$ cat src/rtl/vector_bist.sv
// Table-driven self-test sequencer: applies stored vectors to a gate block and checks the
// masked response. Each vector takes SETTLE+2 cycles; table writes while busy are dropped.
module vector_bist #(
    parameter int NIN    = 2,
    parameter int NOUT   = 1,
    parameter int DEPTH  = 16,
    parameter int SETTLE = 1,
    parameter int ERRW   = 8,
    localparam int AW    = $clog2(DEPTH),
    localparam int VW    = NIN + 2 * NOUT
) (
    input  logic            clk,
    input  logic            reset,
    input  logic            wr_en,
    input  logic [AW-1:0]   wr_addr,
    input  logic [VW-1:0]   wr_data,
    input  logic [AW:0]     num_vecs,
    input  logic            start,
    output logic [NIN-1:0]  dut_in,
    input  logic [NOUT-1:0] dut_out,
    output logic            busy,
    output logic            done,
    output logic            pass,
    output logic [ERRW-1:0] err_count,
    output logic [AW-1:0]   fail_index,
    output logic [NOUT-1:0] fail_got,
    output logic [NOUT-1:0] fail_exp
);

    localparam int SW = (SETTLE > 1) ? $clog2(SETTLE) : 1;
    localparam logic [SW-1:0] SET_INIT = SW'((SETTLE > 0) ? SETTLE - 1 : 0);
    localparam logic [AW:0]   DEPTH_N  = (AW + 1)'(DEPTH);

    typedef enum logic [2:0] {
        S_IDLE,
        S_APPLY,
        S_SETTLE,
        S_CHECK,
        S_DONE
    } state_t;

    state_t          state;
    logic [VW-1:0]   mem [DEPTH];
    logic [AW-1:0]   idx;
    logic [AW:0]     n;
    logic [SW-1:0]   cnt;
    logic [AW:0]     n_req;
    logic [VW-1:0]   cur;
    logic [NIN-1:0]  cur_in;
    logic [NOUT-1:0] cur_exp;
    logic [NOUT-1:0] cur_care;
    logic            mismatch;
    logic            last_vec;

    // Table is deliberately outside the reset domain so vectors survive a reset.
    always_ff @(posedge clk) begin
        if (wr_en && !busy) begin
            mem[wr_addr] <= wr_data;
        end
    end

    always_comb begin
        n_req    = (num_vecs > DEPTH_N) ? DEPTH_N : num_vecs;
        cur      = mem[idx];
        cur_in   = cur[NIN-1:0];
        cur_exp  = cur[NIN +: NOUT];
        cur_care = cur[NIN+NOUT +: NOUT];
        mismatch = |((dut_out ^ cur_exp) & cur_care);
        last_vec = ({1'b0, idx} == (n - 1'b1));
    end

    always_ff @(posedge clk or posedge reset) begin
        if (reset) begin
            state      <= S_IDLE;
            idx        <= '0;
            n          <= '0;
            cnt        <= '0;
            dut_in     <= '0;
            busy       <= 1'b0;
            done       <= 1'b0;
            pass       <= 1'b0;
            err_count  <= '0;
            fail_index <= '0;
            fail_got   <= '0;
            fail_exp   <= '0;
        end else begin
            case (state)
                S_IDLE, S_DONE: begin
                    if (start) begin
                        n          <= n_req;
                        idx        <= '0;
                        err_count  <= '0;
                        fail_index <= '0;
                        fail_got   <= '0;
                        fail_exp   <= '0;
                        if (n_req == '0) begin
                            state <= S_DONE;
                            done  <= 1'b1;
                            pass  <= 1'b1;
                        end else begin
                            state <= S_APPLY;
                            busy  <= 1'b1;
                            done  <= 1'b0;
                            pass  <= 1'b0;
                        end
                    end else if (state == S_DONE) begin
                        done <= 1'b1;
                        pass <= (err_count == '0);
                    end
                end
                S_APPLY: begin
                    dut_in <= cur_in;
                    cnt    <= SET_INIT;
                    state  <= (SETTLE > 0) ? S_SETTLE : S_CHECK;
                end
                S_SETTLE: begin
                    if (cnt == '0) begin
                        state <= S_CHECK;
                    end else begin
                        cnt <= cnt - 1'b1;
                    end
                end
                S_CHECK: begin
                    if (mismatch) begin
                        if (err_count != '1) begin
                            err_count <= err_count + 1'b1;
                        end
                        // A saturating counter never wraps, so zero means no earlier failure.
                        if (err_count == '0) begin
                            fail_index <= idx;
                            fail_got   <= dut_out;
                            fail_exp   <= cur_exp;
                        end
                    end
                    if (last_vec) begin
                        state <= S_DONE;
                        busy  <= 1'b0;
                    end else begin
                        idx   <= idx + 1'b1;
                        state <= S_APPLY;
                    end
                end
                default: state <= S_IDLE;
            endcase
        end
    end

endmodule

$ cat config.mk
export PLATFORM = ihp-sg13g2
export DESIGN_NAME = vector_bist
export DESIGN_NICKNAME = d
export VERILOG_FILES = /design/src/rtl/vector_bist.sv
export SDC_FILE = /design/constraint.sdc
export NUM_CORES = 1
export LEC_CHECK = 0
export BUFFER_PORTS_ARGS = -buffer_cell sg13g2_buf_1
export CAP_MARGIN = 20
export CORE_UTILIZATION = 45
export CTS_BUF_LIST = sg13g2_buf_8
export CTS_CLUSTER_DIAMETER = 30
export DETAILED_ROUTE_END_ITERATION = 10
export GPL_TIMING_DRIVEN = 0
export MAX_ROUTING_LAYER = Metal4
export PLACE_DENSITY_LB_ADDON = 0.2
export SLEW_MARGIN = 20
export SYNTH_ARGS = -nofsm -noshare
export SYNTH_HDL_FRONTEND = slang
export SYNTH_SLANG_ARGS = --single-unit
$ cat constraint.sdc
create_clock -name clk -period 1.6 [get_ports clk]
set_clock_uncertainty 0.15 [all_clocks]
set_input_delay 0.16 -clock clk [delete_from_list [all_inputs] [get_ports clk]]
set_output_delay 0.16 -clock clk [all_outputs]
set_load 0.05 [all_outputs]
==> impl_metrics.tcl, run 1 <==
set metrics [dict create \
    status "finished with violations" \
    violations "fanout limit, setup timing" \
    insertion_delay_ps 230 \
    numPlacedInstances 515 \
    drv_fanout 1 \
    cp_max_fo 6 \
    drt_iter0_markers 185 \
    die_h_um 174.1 \
    grt_max_degree 17 \
    final_core_util 0.5483 \
    cts_made_buffers 17 \
    grt_antenna_before_repair 0 \
    pre_cts_slack_ps -482.0 \
    leakage_nw 590.3 \
    rrSetupSlack_ps -130 \
    critPathTopFamily "multiplexers" \
    ys_types 31 \
    dr.pass1.iters 4 \
    cp_num_cells 11 \
    grt_use_metal3 0.1081 \
    relSlewSlack 0.7967 \
    worstPathCellList "buf_16 > buf_1 > buf_8 > buf_1 > mux2_1 > mux4_1 > o21ai_1 > a221oi_1 > buf_4 > nand2_2 > mux2_1" \
    ys_seq_area_frac 0.5346 \
    final_cell_mix "mux2_1, dfrbpq_1, buf_1" \
    post-route-period-util 1.079 \
    wirelength_mm 15.47 \
    worstPathRequired_ps 1560 \
    drive_above_1_share 0.07979 \
    setup_viol 21 \
    avgSynthCellArea_um2 21.60 \
    core_area_um2 18880 \
    worst-path-buf-inv 5 \
    power_density_nw_per_um2 761.4 \
    drc 0 \
    slew_viol_final 0 \
    dp_hpwl_mm 11.67 \
    endpoint "fail_index[1]" \
    startpoint_type "flop" \
    cts_tree "built" \
    via_per_inst 5.950 \
    clk_pin_slew_worst_paths_ps 30 \
    worstMarginPinSlew_ps 509.8 \
    cap_viol_max_count 0 \
    clk_path_buf_depth 2 \
    hold_class "input port to flop" \
    syn_area_um2 8705 \
    die_area_um2 30310 \
    overflow 0 \
    areaGrowthSynthToFinish_pct 18.88 \
    crit_arrival_ps 1680 \
    ys_warn_count 1 \
    nNetsFinal 569 \
    rsz0062_at_grt "true" \
    crit_start "idx[2]" \
    reg2reg_depth 11 \
    start_util 0.4612 \
    tap_cells 0 \
    worstSetupEndpointType "flop" \
    metal4_usage 0.002388 \
    vias 3356 \
    gp_congestion 0.5994 \
    first_global_vias 3532 \
    r2r-start "idx[2]" \
    total_power_mw 7.880 \
    yosysTopAreaCell "dfrbpq_1" \
    r2r-end "fail_index[1]" \
    fmax_mhz 579.5 \
    htree_levels 4 \
    antenna-diode-count 0 \
    grt_pass1_wl_mm 24.01 \
    fp.dieW_um 174.1 \
    critPathMaxStageDelay_ps 220 \
    clkSinkCount 95 \
    fin_crit_ps 1726 \
    use_metal2 0.1801 \
    finalHoldViolCount 0 \
    yosysTopAreaCellShare 0.5346 \
    portBuffers 30 \
    cp_slowest_cell "dfrbpq_2" \
    ir_drop_v 0.01203 \
    path_class "flop to flop" \
    clockRootBuffer "buf_8" \
    track_usage 0.09794 \
    ios 37 \
    wire_per_inst_um 27.44 \
    synth_top_flop_cell "dfrbpq_1" \
    top_usage_layer "Metal2" \
    setup_slack_ps -125.7 \
    fin_cells 564 \
    yosys-top-cells-area "dfrbpq_1, mux2_1, mux4_1" \
    synth_cells 403 \
    ys_ff_latch 95 \
    fp-row-count 36 \
    ant_nets 0 \
]
==> worst register-to-register path: cells and delay by family, from the launching register on <==
| kind | cells | stage delay, ps |
|---|---|---|
| AOI/OAI and AO/OA | 2 | 200 |
| buffers and inverters | 5 | 430 |
| muxes | 3 | 530 |
| DFF | 1 | 220 |
| and+or+nand+nor | 1 | 80 |
==> flip-flops by register name, indices dropped and copies added, names as in the netlist <==
name and flops:
state 3, n 5, busy 1, dut_in 2, done 1, mem 64
fail_got 1, idx 4, pass 1, fail_index 4, fail_exp 1, err_count 8
==> stage by stage <==
step / hold WS, ps / TNS, ps / cell area (um^2)
after floorplan: 118.9 / -183.1 / 9165
after global placement: 122.9 / -3133 / 9382
after detailed placement: 130.0 / -9288 / 9520
after CTS: 15.40 / -1836 / 10310
after global routing: 23.07 / -3598 / 10350
final: 28.60 / -1768 / 10350
==> how the worst min path moves through the flow <==
stage           startpoint       end  slack [ps]  depth (start not counted)
2_1_floorplan  num_vecs[0]      n[0]         120                          2
3_3_place_gp          pass      pass         120                          2
3_5_place_dp          pass      pass         130                          2
4_1_cts            dut_out  fail_got          20                          2
5_1_grt        num_vecs[4]      n[4]          20                          2
6_report             start      pass          30                          3
==> timing repair <==
item,CTS,global route
setup buffers,11,6
hold buffers,4,0
endpoints found under the setup margin,27,32
pin swaps,10,8
hold endpoints to repair,4,0
resized for setup,28,8
==> Yosys cell counts, types with 3 or more instances <==
cell type,number
and3_1,4
nand4_1,4
nor2_1,20
nand3_1,5
dfrbpq_1,95
nor2b_1,5
a21oi_1,9
nand3b_1,4
a22oi_1,3
o21ai_1,24
buf_1,26
nor3_1,7
a21o_1,3
mux4_1,14
mux2_1,92
nand2b_1,14
and2_1,14
nand2_1,34
inv_1,5
nor4_1,6
==> area by class of cell <==
cell class	count	area, um^2
Buffer	28	284.9
Clock buffer	17	401.0
Clock inverter	15	81.65
Fill cell	1012	8528
Inverter	5	27.22
Multi-Input combinational cell	270	3723
Sequential cell	95	4659
Tie cell	64	464.5
Timing Repair Buffer	70	707.6
==> layer usage <==
layer	part of all wire	wire, um
Metal4	0.031	480
Metal5	0	0
Metal2	0.53	8214
Metal3	0.44	6779
==> cells by family after synthesis <==
family / count (synthesis) / share of synthesized area
other: 1 / 0.0008337
DFF: 95 / 0.5346
AOI/OAI and AO/OA: 40 / 0.04417
xor gates and xnor gates: 3 / 0.005002
buffers and inverters: 37 / 0.04064
and+or+nand+nor: 121 / 0.1217
muxes: 106 / 0.2530
==> power breakdown <==
group	switching [mW]	internal (mW)
Combinational	1.01	1.15
Sequential	0.242	4.05
Clock	0.623	0.803
Total	1.88	6.00
Power figures use the tool's default switching activity.
==> run 2: changes to the inputs <==
CORE_ASPECT_RATIO = 1.2   (was not set)
clock period = 1.7 ns   (was 1.6 ns; I/O delays follow)
==> run 2 against run 1 <==
  * The flow still finishes with violations (fanout limit, setup timing)
  * Sequential share of layout area hardly changed
  * Count of clock-buffer cells in the layout stayed put
  * Global-route usage is 0.19 points lower
  * Non-clock buffer count is 8 higher
  * Clock power is 11% lower
  * Highest routed layer unchanged
  * Critical path type unchanged
  * Core utilization is 0.77 points higher
  * Design area hardly changed
  * Setup slack better by 30 ps
==> impl_metrics.tcl, run 2 (synthesis results as in run 1) <==
set metrics [dict create \
    antenna-diode-count 0 \
    regMostFlops "mem" \
    largest_reg_flops 64 \
    metal2_length_mm 8.433 \
    power.internal_mw 5.633 \
    p_sw_mw 1.699 \
    die_h_um 187.4 \
    n_fill_cell 985 \
    ant_nets 0 \
    hold_class "input port to flop" \
    final_common_cell "dfrbpq_1" \
    reg2reg_depth 12 \
    seqPwrFrac 0.547 \
    crit_arrival_ps 1740 \
    drt_iter0_markers 201 \
    post-route-period-util 1.056 \
    holdWs_ps 36.76 \
    cts_tree "built" \
    fin_crit_ps 1796 \
    fp.dieW_um 162.0 \
    start_util 0.4678 \
    stdcell_area_um2 10350 \
    status "finished with violations" \
    portBuffers 30 \
    endpoint "idx[0]" \
    pre_cts_slack_ps -578.2 \
    setup_tns_ps -1025 \
    tap_cells 0 \
    setup_slack_ps -95.60 \
    switching_share 0.2317 \
    clkSinkCount 95 \
    clockRootBuffer "buf_8" \
    ir_drop_v 0.01285 \
    startpoint_type "flop" \
    die_area_um2 30350 \
    wirelength_mm 15.33 \
    worstMarginPinSlew_ps 581.9 \
    drive_above_1_share 0.08065 \
    nNetsFinal 577 \
    cp_num_cells 12 \
    path_class "flop to flop" \
    track_usage 0.09599 \
    crit_start "idx[2]" \
    slew_viol_final 0 \
    htree_levels 4 \
    combPwrFrac 0.280 \
    post_dp_cell_area_um2 9518 \
    cp_max_fo 7 \
    critPathTopFamily "buffers and inverters" \
    largestRegisters "mem x64, err_count x8, n x5" \
    areaGrowthSynthToFinish_pct 18.84 \
    core_area_um2 18610 \
    grt_pass1_wl_mm 23.86 \
    multi_input_area_um2 3723 \
    wire_per_inst_um 27.47 \
    drv_fanout 1 \
    total_power_mw 7.332 \
    setup_viol 19 \
    ios 37 \
    dp_hpwl_mm 11.69 \
    first_global_vias 3490 \
    relSlewSlack 0.7679 \
    power_density_nw_per_um2 708.7 \
    wl_metal3_mm 6.371 \
    leakage_nw 577.9 \
    final_cell_mix "dfrbpq_1, mux2_1, buf_1" \
    fmax_mhz 556.9 \
    regArea_um2 4658 \
    clkPwrFrac 0.173 \
    rrSetupSlack_ps -100 \
    cts_made_buffers 17 \
    overflow 0 \
    worstSetupEndpointType "flop" \
    gp_congestion 0.5879 \
    clk_path_buf_depth 2 \
    grt_max_degree 17 \
    drc 0 \
    worstPathCellList "buf_16 > buf_16 > buf_1 > buf_16 > buf_16 > buf_16 > xnor2_1 > mux2_1 > o21ai_1 > a21oi_2 > buf_2 > o21ai_1" \
    violations "fanout limit, setup timing" \
    fp-row-count 39 \
    rsz0062_at_grt "true" \
    insertion_delay_ps 230 \
    worstPathRequired_ps 1650 \
    dr_wl_metal4_um 520 \
    finalHoldViolCount 0 \
    via_per_inst 6.104 \
    critPathMaxStageDelay_ps 210 \
    dr.pass1.iters 4 \
    grt_antenna_before_repair 0 \
    vias 3406 \
    r2r-end "idx[0]" \
    crit_top_cell "buf_16" \
    cap_viol_max_count 0 \
    cp_slowest_cell "dfrbpq_2" \
    clk_pin_slew_worst_paths_ps 30 \
    r2r-start "idx[2]" \
    worst-path-buf-inv 7 \
]
## run 2: changes by cell type in the layout (fill, tap and decap cells not counted)
cell      change
inv_1        -14
buf_1         +7
buf_8         -4
buf_2         +3
buf_16        +2
dfrbpq_1      +1
dfrbpq_2      -1
nand2_1       +1
nand2_2       -1
nor2b_1       -1
nor2b_2       +1
## run 2: through the flow
step / utilization / instances
final: 0.5559 / 558
after global routing: 0.5559 / 558
after CTS: 0.5490 / 551
after detailed placement: 0.5115 / 515
after global placement: 0.5040 / 496
after floorplan: - / 466
## run 2: how the worst min path moves through the flow
stage | start | endpoint | depth (start not counted)
finish | start | pass | 3
floorplan | n[0] | n[0] | 2
CTS | num_vecs[4] | n[4] | 2
global route | dut_out | fail_got | 2
detailed placement | pass | pass | 2
global placement | pass | pass | 2
## run 2: metal layers
layer / track usage / share of wire / vias to the layer above
Metal1: - / - / 1768
Metal2: 0.1840 / 0.55 / 1545
Metal3: 0.1023 / 0.42 / 93
Metal4: 0 / 0.034 / 0
Metal5: - / 0 / -
## run 2: timing repair
item | in CTS | in global routing
hold buffers | 4 | 0
pin swaps | 8 | 5
resized for setup | 21 | 17
endpoints found under the setup margin | 23 | 32
setup buffers | 15 | 8
hold endpoints to repair | 4 | 0
## run 2: final cells by class
cell class | instances | share of cell area
clock buffers | 17 | 0.03876
clock inverters | 1 | 0.0005261
repair buffers | 76 | 0.07366
flip-flops and latches | 95 | 0.4502
multi-input cells | 270 | 0.3599
plain buffers | 30 | 0.02946
tie cells | 64 | 0.04490
inverters | 5 | 0.002631
## run 2: worst min-delay path, cell delays in order
cell,delay [ps]
buf_1,90
a21oi_1,60
o21ai_1,60
## run 2: power by group through the flow
stage | Sequential [mW] | Combinational [mW] | Clock, mW
after global routing | 4.06 | 2.22 | 1.37
final | 4.01 | 2.05 | 1.27
after CTS | 4.01 | 2.00 | 1.30
after global placement | 4.03 | 1.81 | 0
after floorplan | 4.17 | 1.31 | 0
after detailed placement | 4.05 | 1.88 | 0
